File: src/rtl/spi_pwm_pkg.sv
// Shared definitions for the SPI register-bank / PWM commit controller:
// register addresses, frame field offsets and the controller FSM states.
package spi_pwm_pkg;

    // Live register addresses as seen in the SPI frame address field
    localparam int ADDR_EN_OUT_LO = 0;
    localparam int ADDR_EN_OUT_HI = 1;
    localparam int ADDR_EN_PWM_LO = 2;
    localparam int ADDR_EN_PWM_HI = 3;
    localparam int ADDR_DUTY      = 4;
    localparam int NUM_REGS       = ADDR_DUTY + 1;

    // Default highest writable address
    localparam int MAX_ADDR_DFLT  = 4;

    // Frame layout: [15]=R/W (1=write), [14:8]=address, [7:0]=data
    localparam int RW_BIT   = 15;
    localparam int ADDR_MSB = 14;
    localparam int ADDR_LSB = 8;

    typedef enum logic [1:0] {
        ST_IDLE   = 2'd0,
        ST_DECODE = 2'd1,
        ST_STAGE  = 2'd2
    } state_t;

endpackage

File: src/rtl/spi_reg_commit_ctrl_if.sv
// Frame handshake between the SPI frame receiver (master) and the
// register commit controller (slave).
interface spi_reg_commit_ctrl_if;
    logic        frame_valid;
    logic [15:0] frame_data;
    logic        frame_ready;

    modport master (output frame_valid, output frame_data, input frame_ready);
    modport slave  (input frame_valid, input frame_data, output frame_ready);
endinterface

File: src/rtl/spi_reg_shadow_slot.sv
// One 8-bit configuration slot: a shadow register written by the frame
// decoder, a live register seen by the PWM, and a dirty flag marking a
// staged value that has not yet been committed.
module spi_reg_shadow_slot (
    input  logic       clk,
    input  logic       rst_n,
    input  logic       stage_en,
    input  logic [7:0] stage_data,
    input  logic       commit_en,
    output logic [7:0] live,
    output logic       dirty
);

    logic [7:0] shadow;

    // Stage into shadow; on commit copy shadow to live if this slot is dirty.
    // A same-cycle stage keeps the dirty flag set so the new value commits later.
    // NOTE: sequential state uses <= so every register samples pre-edge values;
    // that is what lets a commit use the old shadow while a new stage lands.
    // NOTE: the shadow is a handful of flops, not a RAM, so it takes the reset
    // and in-flight staged data is discarded cleanly.
    always_ff @(posedge clk or negedge rst_n) begin
        if (!rst_n) begin
            shadow <= 8'h00;
            live   <= 8'h00;
            dirty  <= 1'b0;
        end else begin
            if (stage_en)
                shadow <= stage_data;
            if (commit_en && dirty)
                live <= shadow;
            if (stage_en)
                dirty <= 1'b1;
            else if (commit_en)
                dirty <= 1'b0;
        end
    end

endmodule

File: src/rtl/spi_reg_commit_ctrl.sv
// Register-bank controller between the SPI frame receiver and the PWM.
// Frames are decoded into shadow registers and committed atomically to the
// live outputs on a PWM period tick, or forced after TIMEOUT_CYC cycles.
// Optional feature macro SPI_REG_ERR_STATS_EN adds err_clr / err_count,
// a saturating count of writes to out-of-range addresses.
module spi_reg_commit_ctrl
    import spi_pwm_pkg::*;
#(
    parameter int MAX_ADDR    = MAX_ADDR_DFLT,
    parameter int TIMEOUT_CYC = 1023,
    parameter int TO_W        = 10
) (
    input  logic                    clk,
    input  logic                    rst_n,
    spi_reg_commit_ctrl_if.slave    bus,
    input  logic                    commit_tick,
    output logic [7:0]              en_reg_out_7_0,
    output logic [7:0]              en_reg_out_15_8,
    output logic [7:0]              en_reg_pwm_7_0,
    output logic [7:0]              en_reg_pwm_15_8,
    output logic [7:0]              pwm_duty_cycle,
    output logic                    commit_pending,
    output logic                    commit_strobe
`ifdef SPI_REG_ERR_STATS_EN
    ,
    input  logic                    err_clr,
    output logic [7:0]              err_count
`endif
);

    state_t                       state, state_nxt;
    logic [15:0]                  frame_q;
    logic [6:0]                   frame_addr;
    logic                         is_write, addr_ok;
    logic [NUM_REGS-1:0]          stage_en, dirty, dirty_nxt;
    logic [NUM_REGS-1:0][7:0]     live;
    logic [TO_W-1:0]              to_count;
    logic                         timeout_hit, commit_go, accept;

    assign bus.frame_ready = (state == ST_IDLE);
    assign accept          = bus.frame_valid && (state == ST_IDLE);
    assign frame_addr      = frame_q[ADDR_MSB:ADDR_LSB];
    assign is_write        = frame_q[RW_BIT];
    assign addr_ok         = (int'(frame_addr) <= MAX_ADDR);
    assign timeout_hit     = (to_count == TO_W'(TIMEOUT_CYC));
    assign commit_go       = (commit_tick || timeout_hit) && (|dirty);

    // State register and frame capture at the accepting edge.
    always_ff @(posedge clk or negedge rst_n) begin
        if (!rst_n) begin
            state   <= ST_IDLE;
            frame_q <= 16'h0000;
        end else begin
            state <= state_nxt;
            if (accept)
                frame_q <= bus.frame_data;
        end
    end

    // Next-state decode: reads and out-of-range writes fall back to IDLE.
    // NOTE: state_nxt gets a default before the case so no path leaves it
    // unassigned, which would otherwise infer a latch.
    always_comb begin
        state_nxt = state;
        case (state)
            ST_IDLE:   if (accept) state_nxt = ST_DECODE;
            ST_DECODE: state_nxt = (is_write && addr_ok) ? ST_STAGE : ST_IDLE;
            ST_STAGE:  state_nxt = ST_IDLE;
            default:   state_nxt = ST_IDLE;
        endcase
    end

    // One slot per live register; STAGE selects the slot by address.
    for (genvar i = 0; i < NUM_REGS; i++) begin : g_slot
        assign stage_en[i]  = (state == ST_STAGE) && (frame_addr == 7'(i));
        assign dirty_nxt[i] = stage_en[i] || (dirty[i] && !commit_go);

        spi_reg_shadow_slot u_slot (
            .clk        (clk),
            .rst_n      (rst_n),
            .stage_en   (stage_en[i]),
            .stage_data (frame_q[7:0]),
            .commit_en  (commit_go),
            .live       (live[i]),
            .dirty      (dirty[i])
        );
    end

    assign en_reg_out_7_0  = live[ADDR_EN_OUT_LO];
    assign en_reg_out_15_8 = live[ADDR_EN_OUT_HI];
    assign en_reg_pwm_7_0  = live[ADDR_EN_PWM_LO];
    assign en_reg_pwm_15_8 = live[ADDR_EN_PWM_HI];
    assign pwm_duty_cycle  = live[ADDR_DUTY];

    // Pending timeout counter: restarts on commit, runs while dirty, saturates.
    always_ff @(posedge clk or negedge rst_n) begin
        if (!rst_n)
            to_count <= '0;
        else if (commit_go)
            to_count <= '0;
        else if ((|dirty) && !timeout_hit)
            to_count <= to_count + TO_W'(1);
    end

    // Registered status: pending mirrors the dirty bits, strobe marks live update.
    always_ff @(posedge clk or negedge rst_n) begin
        if (!rst_n) begin
            commit_pending <= 1'b0;
            commit_strobe  <= 1'b0;
        end else begin
            commit_pending <= |dirty_nxt;
            commit_strobe  <= commit_go;
        end
    end

`ifdef SPI_REG_ERR_STATS_EN
    // Saturating count of out-of-range writes; clear wins over increment.
    always_ff @(posedge clk or negedge rst_n) begin
        if (!rst_n)
            err_count <= 8'h00;
        else if (err_clr)
            err_count <= 8'h00;
        else if ((state == ST_DECODE) && is_write && !addr_ok && (err_count != 8'hFF))
            err_count <= err_count + 8'h01;
    end
`endif

endmodule

File: src/flat_wrapper.sv
// flat-port wrapper written by rule: the top's interface ports become plain ports
module spi_reg_commit_ctrl_flat import spi_pwm_pkg::*;
#(
    parameter int MAX_ADDR    = MAX_ADDR_DFLT,
    parameter int TIMEOUT_CYC = 1023,
    parameter int TO_W        = 10
)
  (clk, rst_n, commit_tick, en_reg_out_7_0, en_reg_out_15_8, en_reg_pwm_7_0, en_reg_pwm_15_8, pwm_duty_cycle, commit_pending, commit_strobe, bus_frame_valid, bus_frame_data, bus_frame_ready);
  spi_reg_commit_ctrl_if bus_i ();
  input  logic clk;
  input  logic rst_n;
  input  logic commit_tick;
  output logic [7:0] en_reg_out_7_0;
  output logic [7:0] en_reg_out_15_8;
  output logic [7:0] en_reg_pwm_7_0;
  output logic [7:0] en_reg_pwm_15_8;
  output logic [7:0] pwm_duty_cycle;
  output logic commit_pending;
  output logic commit_strobe;
  input wire logic [$bits(bus_i.frame_valid)-1:0] bus_frame_valid;
  input wire logic [$bits(bus_i.frame_data)-1:0] bus_frame_data;
  output wire logic [$bits(bus_i.frame_ready)-1:0] bus_frame_ready;
  assign bus_i.frame_valid = bus_frame_valid;
  assign bus_i.frame_data = bus_frame_data;
  assign bus_frame_ready = bus_i.frame_ready;
  spi_reg_commit_ctrl #(.MAX_ADDR(MAX_ADDR), .TIMEOUT_CYC(TIMEOUT_CYC), .TO_W(TO_W)) u_core (.clk(clk), .rst_n(rst_n), .bus(bus_i), .commit_tick(commit_tick), .en_reg_out_7_0(en_reg_out_7_0), .en_reg_out_15_8(en_reg_out_15_8), .en_reg_pwm_7_0(en_reg_pwm_7_0), .en_reg_pwm_15_8(en_reg_pwm_15_8), .pwm_duty_cycle(pwm_duty_cycle), .commit_pending(commit_pending), .commit_strobe(commit_strobe));
endmodule
File: config.mk
export PLATFORM = ihp-sg13g2
export DESIGN_NAME = spi_reg_commit_ctrl_flat
export DESIGN_NICKNAME = d
export VERILOG_FILES = /design/src/rtl/spi_pwm_pkg.sv /design/src/rtl/spi_reg_commit_ctrl_if.sv /design/src/rtl/spi_reg_shadow_slot.sv /design/src/rtl/spi_reg_commit_ctrl.sv /design/src/flat_wrapper.sv
export SDC_FILE = /design/constraint.sdc
export NUM_CORES = 1
export LEC_CHECK = 0
export ABC_CLOCK_PERIOD_IN_PS = 3680
export BUFFER_PORTS_ARGS = -buffer_cell sg13g2_buf_4
export CAP_MARGIN = 10
export CORE_ASPECT_RATIO = 1.2
export CORE_MARGIN = 22
export CORE_UTILIZATION = 45
export DETAILED_ROUTE_END_ITERATION = 8
export PLACE_DENSITY = 0.67
export SYNTH_ARGS = -nofsm -noshare
export SYNTH_HDL_FRONTEND = slang
export SYNTH_SLANG_ARGS = --single-unit
File: constraint.sdc
create_clock -name clk -period 3.68 [get_ports clk]
set_input_delay 0.368 -clock clk [delete_from_list [all_inputs] [get_ports clk]]
set_output_delay 0.368 -clock clk [all_outputs]
set_load 0.02 [all_outputs]
# --- Word-level counts from Yosys, hierarchy flattened ---
# Index checks and enable logic that the tools add are counted.
# W data, S select, Z words.
classes:
  n_mux: 11
  n_addsub: 1
  eq_ne: 8
  magnitude_cmp: 1
  reduce_logical: 37
op_table:
  columns: ["cell", "count"]
  rows:
  - ["$mux W10", 2]
  - ["$logic_and A1 B1 Y1", 19]
  - ["$eq A7 B2 Y1 const B", 2]
  - ["$reduce_bool A2 Y1", 6]
  - ["$add A10 B1 Y10 const B", 1]
  - ["$eq A10 B10 Y1 const B", 1]
  - ["$reduce_or A5 Y1", 2]
  - ["$eq A7 B1 Y1 const B", 1]
  - ["$eq A7 B3 Y1 const B", 1]
  - ["$le A7 B3 Y1 const B", 1]
  - ["$logic_not A7 Y1", 1]
  - ["$logic_or A1 B1 Y1", 6]
  - ["$mux W1", 6]
  - ["$mux W2", 2]
  - ["$pmux W2 S2", 1]
  - ["$eq A2 B1 Y1 const B", 1]
  - ["$eq A2 B2 Y1 const B", 1]
  - ["$logic_not A1 Y1", 2]
  - ["$logic_not A2 Y1", 1]
  - ["$ne A2 B1 Y1 const B", 1]
word_totals:
  ff_bits: 115
  out_inout_bits: 43
  inputBits: 20
  word_cells: 78

# --- Longest topological paths before layout ---
# Gate-level depths: netlist of run 1.
depth:
  word_depth: 7
  ltp_mapped: 5

# --- Modules after synthesis ---
# A second synthesis of run 1 with hierarchy kept.
hier_totals:
  hier_cells: 304
  hier_area_um2: 8286.4
modules_own_cells:
  columns: ["mod", "n_inst", "cells_each", "seq_area_each_um2", "area_each_um2"]
  rows:
  - ["spi_reg_shadow_slot", 5, 37, 832.8, 1166.7]
  - ["spi_reg_commit_ctrl", 1, 119, 1469.7, 2453.1]

# --- Least setup slack after synthesis of run 1 ---
# Ideal clock, no wire load.
synth_path:
  path_type: "register to register"
  from: "reg u_core.frame_q[14]"
  to: "reg u_core.g_slot[0].u_slot.shadow[0]"
  path_slack_ns: 2.469
  setup_ns: 0.122
  path_stages_with_launch: 6
  arrival_ns: 1.089
  path_buffers: 1
  required_time_ns: 3.558
  path_cell_list: "dfrbpq_1 > or4_1 > or4_1 > buf_4 > nor3_2 > mux2_1"
synth_between:
  elab_chain_len: 2
synth_lines:
  columns: ["element", "line_no", "text"]
  rows:
  - ["start, declared", "spi_reg_commit_ctrl.sv:32", "logic [15:0] frame_q;"]
  - ["start signal, assigned", "spi_reg_commit_ctrl.sv:56", "frame_q <= bus.frame_data;"]
  - ["$logic_not A7 Y1", "spi_reg_commit_ctrl.sv:75", "assign stage_en[i] = (state == ST_STAGE) && (frame_addr == 7'(i));"]
  - ["$logic_and A1 B1 Y1", "spi_reg_commit_ctrl.sv:75", null]
  - ["end signal, assigned", "spi_reg_shadow_slot.sv:29", "shadow <= stage_data;"]
  - ["end, declared", "spi_reg_shadow_slot.sv:14", "logic [7:0] shadow;"]
# No other way between the ends.
# A chain may end at the register's enable or synchronous reset.

# --- Final worst setup path of run 1 ---
layout_path:
  from: "reg u_core.to_count[0]"
  to: "reg u_core.g_slot[2].u_slot.live[1]"
layout_between:
  elab_chain_len: 4
layout_lines:
  columns: ["element", "line_no", "text"]
  rows:
  - ["start, declared", "spi_reg_commit_ctrl.sv:37", "logic [TO_W-1:0] to_count;"]
  - ["start signal, assigned", "spi_reg_commit_ctrl.sv:102", "to_count <= to_count + TO_W'(1);"]
  - ["$eq A10 B10 Y1", "spi_reg_commit_ctrl.sv:45", "assign timeout_hit = (to_count == TO_W'(TIMEOUT_CYC));"]
  - ["$logic_or A1 B1 Y1", "spi_reg_commit_ctrl.sv:46", "assign commit_go = (commit_tick || timeout_hit) && (|dirty);"]
  - ["$logic_and A1 B1 Y1", "spi_reg_commit_ctrl.sv:46", null]
  - ["$logic_and A1 B1 Y1", "spi_reg_shadow_slot.sv:30", "if (commit_en && dirty)"]
  - ["end signal, assigned", "spi_reg_shadow_slot.sv:31", "live <= shadow;"]
  - ["end, declared", "spi_reg_shadow_slot.sv:10", "output logic [7:0] live,"]
# No other way between the ends.

==> impl_metrics.csv, run 1 <==
group,metric,value,unit
timing,fmax,647,MHz
run,drv_cap,0,
logic_synthesis,syn_inst,311,
pwr,clkPwrFrac,49.2,%
detailed_routing,drtIter0Drc,77,
layout,diodes,0,
grt,antenna_found_initial,0,
layout,fin_util,59.5,%
timing,slew_violations,0,
logic_synthesis,ys_top_cells_by_count,"dfrbpq_1 (115), mux2_1 (97), o21ai_1 (20), inv_1 (8)",
layout,fillerInstances,860,
timing,relSlewSlack,74.5,%
timing,finalSetupViolCount,0,
clock_tree,cts_buffers,49,
grt,grt_pass1_vias,3057,
clock_tree,cts_tree,"done",
logic_synthesis,synth.top_cell.area_share,67.2,%
detailed_routing,drt-total-wl,13900,um
min_path,hold_path.class,"input pin to async pin",
pwr,power_frac_comb,2.1,%
setup_path,endpoint,"u_core.g_slot[2].u_slot.live[1]$_DFFE_PN0P_",
timing,rsz0062_at_grt,"no",
detailed_routing,drc,0,
logic_synthesis,synth-main-ff-cell,"dfrbpq_1",
setup_path,slowest_delay,400,ps
logic_synthesis,ys_seq_area_share,67.2,%
logic_synthesis,synthesis.area,0.00838,sq mm
pwr,p_leak,567,nW
timing,hold_viol,0,
setup_path,worstSetupPathType,"flip-flop to flip-flop",
pwr,peakVddDrop,3.55,mV
timing,skew,8.58,ps
floorplan,row_count,39,
status,violations,"max-fanout violations",
setup_path,arrival,1780,ps
pwr,power_density,332,mW/mm^2
detailed_routing,via_count,2748,
setup_path,crit_start,"u_core.to_count[0]$_DFFE_PN0P_",
detailed_routing,drtAntennaViolNets,0,
layout,final_layout_size_suffix_gt1_share,26.1,%
placement,hpwl,10000,um
pwr,p_switching,557,uW
clock_tree,cts-root-buf,"buf_8",
setup_path,cp_slowest_cell,"o21ai_1",
floorplan,die_y,193,um
layout,layout.nets,458,
clock_tree,clk_pin_slew,20,ps
floorplan,die_area,0.0326,sq mm
grt,grt_overflow,0,
layout,syn_to_final_growth,30.2,%
detailed_routing,avgViaCountPerCell,6.12,
layout,multi_input_area,0.00255,sq mm
status,status,"finished, violations left",
setup_path,ff2ff_path_depth,4,
setup_path,worstPathMaxFanout,8,
grt,grt_max_degree,17,
logic_synthesis,avgSynthCellArea,26.9,sq um
timing,worst_pin_slew,640,ps
setup_path,r2r-start,"u_core.to_count[0]$_DFFE_PN0P_",
timing,fin_crit_sh,42.0,%
logic_synthesis,synth.area.top_cells,"dfrbpq_1 (67%), mux2_1 (21%), o21ai_1 (2.2%), buf_4 (1.0%), nor3_2 (0.97%)",
grt,track_usage,6.05,%
detailed_routing,post_drt_wl_per_cell,30.9,um
logic_synthesis,yosys.cell_types.count,26,
floorplan,start_util,45.7,%
logic_synthesis,ys_seq_elements,115,
placement,dpl-instance-area,0.00934,sq mm
pwr,p_total,3.62,mW
clock_tree,ctsHtreeMaxLevel,5,
timing,hold-worst-slack,192,ps
timing,drv_fanout,1,
layout,fin_area,0.0109,sq mm
logic_synthesis,yosysMostFrequentCell,"dfrbpq_1",
clock_tree,cts_hold_buf,0,
floorplan,die_x,169,um
pwr,power.share.sequential,48.7,%
pwr,p_int,3.06,mW
clock_tree,cts_buffer_depth,3,
timing,period_minus_slack,1550,ps
layout,regArea,0.00563,sq mm
clock_tree,insertion_delay,360,ps
floorplan,io_pins,63,
logic_synthesis,synth_nets,331,
logic_synthesis,yosys.area.top_type,"dfrbpq_1",
setup_path,crit_path_end_kind,"flip-flop",
grt,grt_pass1_wl,21500,um
pwr,switching_share,15.4,%
timing,tns,0,ps
detailed_routing,first_pass_iters,4,
clock_tree,clock-sinks,115,
placement,place_congestion,0.530,
setup_path,reg2reg_to,"u_core.g_slot[2].u_slot.live[1]$_DFFE_PN0P_",
floorplan,taps,0,
setup_path,cp.required,3910,ps
setup_path,regToRegSetupSlack,2130,ps
setup_path,worst_setup_path_start_kind,"flip-flop",
clock_tree,cts_resized,0,
logic_synthesis,yosys_warnings,1,
setup_path,crit_chain,"nand4_1 -> nor3_2 -> o21ai_1 -> mux2_1",
floorplan,core,0.0183,sq mm
clock_tree,postCtsSetupBuffers,0,
placement,io_buffers,62,
## metrics by stage
step,setup WS [ps],std cells
after floorplan,2470,311
after global placement,2170,387
after detailed placement,2140,387
after CTS,2150,449
after global routing,2010,449
final,2130,449
## state kept, by name (all words and copies together) (netlist names)
| name | cells |
|---|---|
| u_core.g_slot.u_slot.live | 40 |
| u_core.g_slot.u_slot.shadow | 40 |
| u_core.frame_q | 16 |
| u_core.to_count | 10 |
| u_core.g_slot.u_slot.dirty | 5 |
| u_core.state | 2 |
| u_core.commit_pending | 1 |
| u_core.commit_strobe | 1 |
## final cells by class
cell class | instances | share of cell area, %
flip-flops and latches | 115 | 51.6
multi-input cells | 174 | 23.4
clock buffers | 49 | 13.8
repair buffers | 90 | 10.1
clock inverters | 13 | 0.649
inverters | 8 | 0.399
## worst min path at each step
stage                                startpoint                              to  slack (ps)  cells after the start
finish                                    rst_n  u_core.frame_q[13]$_DFFE_PN0P_         190                      1
global route                              rst_n  u_core.frame_q[11]$_DFFE_PN0P_         160                      1
CTS                                       rst_n  u_core.frame_q[13]$_DFFE_PN0P_         180                      1
detailed placement  u_core.state[1]$_DFFE_PN0P_     u_core.state[1]$_DFFE_PN0P_         280                      1
global placement    u_core.state[1]$_DFFE_PN0P_     u_core.state[1]$_DFFE_PN0P_         260                      1
floorplan           u_core.state[1]$_DFFE_PN0P_     u_core.state[1]$_DFFE_PN0P_         250                      1
## metal layers
metal	part of all wire (%)	global-route usage, %	wire length (um)
Metal2	57	15.7	7890
Metal3	43	9.34	5910
Metal4	0.57	0	79
Metal5	0	0	0
## critical path, delay by kind of cell (launching register included)
family / cells / cell delay, ps
simple gates: 2 / 560
mux: 1 / 220
compound gates: 1 / 400
flops: 1 / 250
## cell usage in the layout, fill, tap and decap left out, drive strengths merged
master	n
buf	139
dfrbpq	115
mux2	98
inv	21
o21ai	20
nor3	8
nand2	7
or4	5
nor2	5
or2	4
a21oi	4
a21o	4
nand4	3
nor2b	3
nand3	3
nand3b	3
nor4	2
or3	1
and3	1
and2	1
a22oi	1
nand2b	1
## power by group through the flow
stage          Clock [mW]  Sequential (mW)  Combinational, mW
4_1_cts              1.79             1.76             0.0755
2_1_floorplan           0             1.76             0.0374
3_3_place_gp            0             1.77             0.0724
6_report             1.78             1.76             0.0746
3_5_place_dp            0             1.78             0.0752
5_1_grt              1.86             1.77             0.0813
## logic make-up (layout without fill, tap and decap cells)
kind of cell    Yosys count  in the layout  synth area share (%)
simple gates             47             47                  5.91
buf+inv                  22            160                  2.27
compound gates           29             29                  3.33
mux                      98             98                  21.2
flops                   115            115                  67.2
(Power assumes the default switching activity.)
==> run 2: changes to the inputs <==
--- a/config.mk
+++ b/config.mk
@@ -5,7 +5,7 @@
 export SDC_FILE = /design/constraint.sdc
 export NUM_CORES = 1
 export LEC_CHECK = 0
-export ABC_CLOCK_PERIOD_IN_PS = 3680
+export ABC_CLOCK_PERIOD_IN_PS = 1550
 export BUFFER_PORTS_ARGS = -buffer_cell sg13g2_buf_4
 export CAP_MARGIN = 10
 export CORE_ASPECT_RATIO = 1.2
==> constraint.sdc (replaced) <==
create_clock -name clk -period 1.55 [get_ports clk]
set_input_delay 0.155 -clock clk [delete_from_list [all_inputs] [get_ports clk]]
set_output_delay 0.155 -clock clk [all_outputs]
set_load 0.02 [all_outputs]
==> run 2 against run 1 <==
Effect of this change:
- the run still ends with max-fanout violations unresolved
- total power grew 140%
- clock-buffer cell count stayed put
- cell area is 3.4% higher
- register-to-register slack got worse by 1900 ps
- global-route usage grew 0.26 points
- utilization grew 2.0 points
- non-clock buffer count increased by 27
- die area did not move
- clock power up 140%
- sequential power grew 140%
- sequential share of layout area is 1.7 points lower
- via count up 5.2%
==> impl_metrics.csv, run 2 (synthesized netlist as in run 1, its figures left out) <==
group,metric,value,unit
status,status,"finished, violations left",
status,violations,"max-fanout violations",
placement,dp_cells,397,
setup_path,path_common_cell,"or4_1",
placement,pre_cts_ws,254,ps
clock_tree,cts_tree,"done",
setup_path,slowest_delay,250,ps
floorplan,io_pins,63,
pwr,p_leak,551,nW
pwr,power_density,765,mW/mm^2
pwr,clkPwrFrac,49.1,%
timing,setup_ws,242,ps
grt,grt_pass1_vias,3226,
floorplan,start_util,45.7,%
detailed_routing,drtIter0Drc,117,
pwr,p_switching,1.34,mW
clock_tree,cts_resized,0,
grt,track_usage,6.31,%
grt,grt_pass1_wl,22500,um
layout,fin_area,0.0113,sq mm
placement,hpwl,10200,um
layout,layout.nets,485,
floorplan,die_y,193,um
setup_path,r2r-start,"u_core.frame_q[14]$_DFFE_PN0P_",
detailed_routing,drt-total-wl,14500,um
timing,drv_fanout,1,
grt,grt_overflow,0,
layout,final_common_cell,"dfrbpq_1",
timing,hold_viol,0,
layout,syn_to_final_growth,34.6,%
pwr,power.share.sequential,48.5,%
clock_tree,postCtsSetupBuffers,0,
clock_tree,clock-sinks,115,
placement,dpl-instance-area,0.00943,sq mm
floorplan,row_count,39,
grt,antenna_found_initial,0,
pwr,peakVddDrop,7.56,mV
min_path,hold_path.class,"input pin to flip-flop",
grt,grt_max_degree,17,
setup_path,ff2ff_path_depth,5,
setup_path,crit_path_end_kind,"flip-flop",
layout,largestRegisters,"u_core.g_slot.u_slot.live (40), u_core.g_slot.u_slot.shadow (40), u_core.frame_q (16)",
min_path,hp-start,"commit_tick",
timing,finalSetupViolCount,0,
setup_path,reg2reg_to,"u_core.g_slot[2].u_slot.shadow[5]$_DFFE_PN0P_",
placement,place_congestion,0.531,
placement,io_buffers,62,
timing,period_minus_slack,1310,ps
setup_path,worst_setup_path_start_kind,"flip-flop",
floorplan,die_area,0.0326,sq mm
pwr,p_int,7.30,mW
timing,worst_pin_slew,288,ps
detailed_routing,drc,0,
timing,tns,0,ps
pwr,power_frac_comb,2.4,%
clock_tree,cts_hold_buf,17,
layout,final_layout_size_suffix_gt1_share,27.1,%
clock_tree,insertion_delay,360,ps
layout,final_cell_mix,"dfrbpq_1 (115), mux2_1 (97), buf_4 (62), buf_8 (33), buf_1 (26)",
clock_tree,cts_buffer_depth,3,
detailed_routing,via_count,2892,
floorplan,die_x,169,um
setup_path,cp_slowest_cell,"or4_1",
floorplan,taps,0,
setup_path,crit_buf_inv,1,
clock_tree,clk_pin_slew,20,ps
pwr,switching_share,15.5,%
timing,fmax,765,MHz
setup_path,regToRegSetupSlack,240,ps
detailed_routing,drtAntennaViolNets,0,
layout,diodes,0,
timing,rsz0062_at_grt,"no",
clock_tree,cts-root-buf,"buf_8",
timing,slew_violations,0,
detailed_routing,post_drt_wl_per_cell,30.4,um
setup_path,worstSetupPathType,"flip-flop to flip-flop",
min_path,whs_path_depth,3,
detailed_routing,avgViaCountPerCell,6.08,
setup_path,critical_path.top_delay_family,"simple AND/OR/NAND/NOR gates",
run,drv_cap,0,
detailed_routing,first_pass_iters,4,
timing,skew,4.55,ps
timing,relSlewSlack,88.5,%
setup_path,crit_chain,"or4_1 -> or4_1 -> nor3_2 -> buf_2 -> mux2_1",
setup_path,worstPathMaxFanout,6,
layout,final_cells,476,
clock_tree,ctsHtreeMaxLevel,5,
setup_path,arrival,1550,ps
timing,fin_crit_sh,84.4,%
layout,fin_util,61.6,%
clock_tree,cts_buffers,49,
min_path,hold_path_end,"u_core.to_count[8]$_DFFE_PN0P_",
setup_path,cp.required,1790,ps
floorplan,core,0.0183,sq mm
## run 2: area by class of cell
| cell class | count | area, sq um |
|---|---|---|
| timing repair buffer | 117 | 1480 |
| inverter | 8 | 43.5 |
| fill | 838 | 7050 |
| sequential | 115 | 5630 |
| clock inverter | 13 | 70.8 |
| clock buffer | 49 | 1500 |
| multi-input combinational | 174 | 2550 |
## run 2: how the worst max path moves through the flow
| stage | cells past startpoint | slack, ps | start | end |
|---|---|---|---|---|
| after floorplan | 5 | 340 | u_core.frame_q[14]$_DFFE_PN0P_ | u_core.g_slot[0].u_slot.shadow[0]$_DFFE_PN0P_ |
| after global placement | 5 | 280 | u_core.to_count[0]$_DFFE_PN0P_ | u_core.g_slot[1].u_slot.live[0]$_DFFE_PN0P_ |
| after detailed placement | 5 | 250 | u_core.frame_q[14]$_DFFE_PN0P_ | u_core.g_slot[2].u_slot.shadow[5]$_DFFE_PN0P_ |
| after CTS | 5 | 230 | u_core.frame_q[14]$_DFFE_PN0P_ | u_core.g_slot[2].u_slot.shadow[4]$_DFFE_PN0P_ |
| after global routing | 5 | 130 | u_core.to_count[0]$_DFFE_PN0P_ | u_core.g_slot[1].u_slot.live[3]$_DFFE_PN0P_ |
| final | 5 | 240 | u_core.frame_q[14]$_DFFE_PN0P_ | u_core.g_slot[2].u_slot.shadow[5]$_DFFE_PN0P_ |
## run 2: per-layer routing
layer	global-route usage, %	vias up	routed length (um)
Metal5	0	-	0
Metal4	0	0	241
Metal3	9.59	28	6050
Metal2	16.5	1330	8200
Metal1	-	1534	-
## run 2: tightest hold or removal path, delay by kind of cell
family,cells,cell delay (ps)
buf+inv,1,90
simple gates,1,90
compound gates,1,40
## run 2: power groups by stage
stage / logic [mW] / clock network [mW] / registers [mW]
after floorplan: 0.0887 / 0 / 4.18
after global placement: 0.177 / 0 / 4.21
after detailed placement: 0.180 / 0 / 4.22
after CTS: 0.209 / 4.29 / 4.19
after global routing: 0.226 / 4.47 / 4.19
final: 0.208 / 4.24 / 4.19
## run 2: stage by stage
step | hold slack [ps] | power (mW)
floorplan | 251 | 4.27
global placement | 266 | 4.39
detailed placement | 280 | 4.40
CTS | 32.7 | 8.69
global route | 30.4 | 8.89
finish | 43.1 | 8.63
==> run 3: changes to the inputs <==
--- a/config.mk
+++ b/config.mk
@@ -5,14 +5,15 @@
 export SDC_FILE = /design/constraint.sdc
 export NUM_CORES = 1
 export LEC_CHECK = 0
-export ABC_CLOCK_PERIOD_IN_PS = 1550
+export ABC_AREA = 1
+export ABC_CLOCK_PERIOD_IN_PS = 1100
 export BUFFER_PORTS_ARGS = -buffer_cell sg13g2_buf_4
 export CAP_MARGIN = 10
 export CORE_ASPECT_RATIO = 1.2
 export CORE_MARGIN = 22
 export CORE_UTILIZATION = 45
 export DETAILED_ROUTE_END_ITERATION = 8
-export PLACE_DENSITY = 0.67
+export PLACE_DENSITY = 0.69
 export SYNTH_ARGS = -nofsm -noshare
 export SYNTH_HDL_FRONTEND = slang
 export SYNTH_SLANG_ARGS = --single-unit
==> constraint.sdc (replaced) <==
create_clock -name clk -period 1.1 [get_ports clk]
set_input_delay 0.11 -clock clk [delete_from_list [all_inputs] [get_ports clk]]
set_output_delay 0.11 -clock clk [all_outputs]
set_load 0.02 [all_outputs]
==> run 3 against run 2 <==
Effect of this change:
- utilization is 3.0 points higher
- the run still ends with max-fanout violations unresolved
- die area is 4.2% higher
- maximum frequency is 22% higher
==> impl_metrics.csv, run 3 <==
group,metric,value,unit
status,status,"finished, violations left",
status,violations,"max-fanout violations",
timing,drv_fanout,1,
clock_tree,ctsHtreeMaxLevel,5,
logic_synthesis,synth.area.top_cells,"dfrbpq_1 (64%), nand2_1 (13%), nand3_1 (6.6%), nor2_1 (2.5%), o21ai_1 (2.3%)",
logic_synthesis,yosysMostFrequentCell,"nand2_1",
logic_synthesis,ys_seq_area_share,63.7,%
layout,final_cells,717,
detailed_routing,avgViaCountPerCell,5.63,
timing,slew_violations,0,
layout,fin_util,64.5,%
setup_path,arrival,1300,ps
pwr,p_leak,538,nW
pwr,power_frac_comb,3.3,%
logic_synthesis,ys_seq_elements,115,
pwr,switching_share,16.1,%
detailed_routing,dr_wl_metal3,7220,um
layout,final_common_cell,"nand2_1",
clock_tree,cts-root-buf,"buf_8",
setup_path,path_depth,7,
layout,fillerInstances,924,
layout,syn_to_final_growth,40.8,%
logic_synthesis,ys_top_cells_by_count,"nand2_1 (160), dfrbpq_1 (115), nand3_1 (64), inv_1 (30), nor2_1 (30)",
setup_path,critical_path.top_delay_family,"simple AND/OR/NAND/NOR gates",
logic_synthesis,syn_inst,506,
placement,place_congestion,0.520,
timing,relSlewSlack,91.0,%
floorplan,die_y,198,um
layout,final_cell_mix,"nand2_1 (130), dfrbpq_1 (110), buf_4 (72), nand3_1 (64), buf_1 (62)",
timing,fmax,932,MHz
detailed_routing,first_pass_iters,4,
floorplan,taps,0,
pwr,clkPwrFrac,49.0,%
grt,grt_overflow,0,
detailed_routing,drtIter0Drc,231,
logic_synthesis,synthesis.area,0.00885,sq mm
min_path,hold_path.class,"input pin to async pin",
layout,layout.nets,726,
timing,hold-worst-slack,44.1,ps
placement,dp_cells,621,
pwr,p_int,10.3,mW
clock_tree,cts_tree,"done",
clock_tree,clk_pin_slew,20,ps
setup_path,cp.required,1320,ps
detailed_routing,via_count,4040,
timing,finalSetupViolCount,0,
floorplan,start_util,45.8,%
floorplan,row_count,40,
pwr,power_density,986,mW/mm^2
timing,rsz0062_at_grt,"yes",
logic_synthesis,yosys.area.top_type,"dfrbpq_1",
detailed_routing,drc,0,
setup_path,ff2ff_path_depth,7,
setup_path,crit_path_end_kind,"flip-flop",
clock_tree,cts_buffers,49,
detailed_routing,drtAntennaViolNets,0,
logic_synthesis,synth.top_cell.area_share,63.7,%
setup_path,worst_setup_path_start_kind,"flip-flop",
placement,dpl-instance-area,0.0102,sq mm
placement,hpwl,11900,um
timing,period_minus_slack,1070,ps
grt,grt_pass1_wl,26600,um
layout,fin_area,0.0125,sq mm
detailed_routing,wl_metal2,9290,um
logic_synthesis,yosys_warnings,1,
setup_path,worstPathMaxFanout,8,
clock_tree,cts_buffer_depth,3,
run,drv_cap,0,
grt,grt_pass1_vias,4193,
floorplan,io_pins,63,
layout,largestRegisters,"u_core.g_slot.u_slot.live (40), u_core.g_slot.u_slot.shadow (40), u_core.frame_q (16)",
setup_path,cp_slowest_cell,"dfrbpq_2",
floorplan,core,0.0193,sq mm
setup_path,slowest_delay,200,ps
timing,fin_crit_sh,97.6,%
pwr,p_switching,1.97,mW
timing,skew,7.90,ps
grt,antenna_found_initial,0,
detailed_routing,post_drt_wl_per_cell,23.7,um
detailed_routing,wl_metal4,481,um
placement,io_buffers,62,
setup_path,crit_buf_inv,2,
timing,hold_viol,0,
logic_synthesis,synth_nets,526,
clock_tree,insertion_delay,370,ps
timing,worst_pin_slew,224,ps
logic_synthesis,avgSynthCellArea,17.5,sq um
setup_path,worstSetupPathType,"flip-flop to flip-flop",
layout,diodes,0,
layout,final_layout_size_suffix_gt1_share,28.0,%
grt,track_usage,6.92,%
floorplan,die_area,0.0340,sq mm
grt,grt_max_degree,17,
detailed_routing,drt-total-wl,17000,um
clock_tree,clock-sinks,115,
pwr,peakVddDrop,14.5,mV
logic_synthesis,yosys.cell_types.count,24,
floorplan,die_x,172,um
logic_synthesis,synth-main-ff-cell,"dfrbpq_1",
setup_path,crit_chain,"nor2_2 -> nand4_1 -> nor2_1 -> buf_2 -> nand2_2 -> buf_4 -> o21ai_1",
pwr,power.share.sequential,47.7,%
## run 3: changes by cell type in the layout (fill, tap and decap cells not counted), sizes merged, moves of 4 or more
cell / change
a21o: -4
buf: +57
or2: -4
nand3: +61
nand4: +8
inv: +25
or4: -5
a21oi: +15
mux2: -96
nand2: +164
nor2: +27
## run 3: per-layer routing
metal	up-vias	global-route usage, %	share of wire, %
Metal5	-	0	0
Metal1	2159	-	-
Metal4	0	0	2.8
Metal3	77	10.8	42
Metal2	1804	17.7	55
## run 3: layout make-up
type	count	area [sq um]	area share (%)
clock inverter	13	70.8	0.568
multi-input combinational	334	2910	23.4
timing repair buffer	173	2140	17.2
sequential	115	5640	45.3
clock buffer	49	1500	12.1
inverter	33	185	1.49
## run 3: per-stage QoR
| step | total power, mW | TNS [ps] | setup slack [ps] |
|---|---|---|---|
| 3_5_place_dp | 6.25 | -285 | -62.1 |
| 2_1_floorplan | 6.03 | 0 | 75.7 |
| 4_1_cts | 12.3 | 0 | 0.568 |
| 3_3_place_gp | 6.23 | -2.36 | -2.36 |
| 6_report | 12.3 | 0 | 26.7 |
| 5_1_grt | 12.6 | -372 | -38.9 |
## run 3: worst paths after layout
path                       slack [ps]                                     startpoint                                            end
max in group asynchronous         680                                          rst_n    u_core.g_slot[2].u_slot.live[1]$_DFFE_PN0P_
hold / removal                     40                                          rst_n      u_core.g_slot[3].u_slot.dirty$_DFFE_PN0P_
setup reg to reg                   30                 u_core.frame_q[14]$_DFFE_PN0P_  u_core.g_slot[0].u_slot.shadow[1]$_DFFE_PN0P_
setup / recovery                   30                 u_core.frame_q[14]$_DFFE_PN0P_  u_core.g_slot[0].u_slot.shadow[1]$_DFFE_PN0P_
hold reg to reg                   280  u_core.g_slot[1].u_slot.shadow[1]$_DFFE_PN0P_  u_core.g_slot[1].u_slot.shadow[1]$_DFFE_PN0P_
min in group clk                   50                                    commit_tick                 u_core.to_count[0]$_DFFE_PN0P_
## run 3: kinds of logic (layout without fill, tap and decap cells)
logic type,after synthesis,count (layout),share of synthesized area (%)
AND/OR/NAND/NOR,289,289,26.4
XOR/XNOR,2,2,0.328
flip-flops,115,115,63.7
AO/OA/AOI/OAI,41,41,4.27
buffers and inverters,57,268,4.86
multiplexers,2,2,0.410
## run 3: timing repair
item	4_1_cts	5_1_grt
resized for setup	7	52
cloned	0	0
pin swaps	1	8
endpoints found under the setup margin	27	67
hold endpoints to repair	16	0
hold buffers	16	0
setup buffers	5	13
## run 3: power by group through the flow
stage / clock [mW] / combinational (mW) / sequential (mW)
global placement: 0 / 0.344 / 5.89
finish: 6.01 / 0.410 / 5.86
global route: 6.27 / 0.452 / 5.86
detailed placement: 0 / 0.351 / 5.89
floorplan: 0 / 0.166 / 5.87
CTS: 6.05 / 0.393 / 5.86
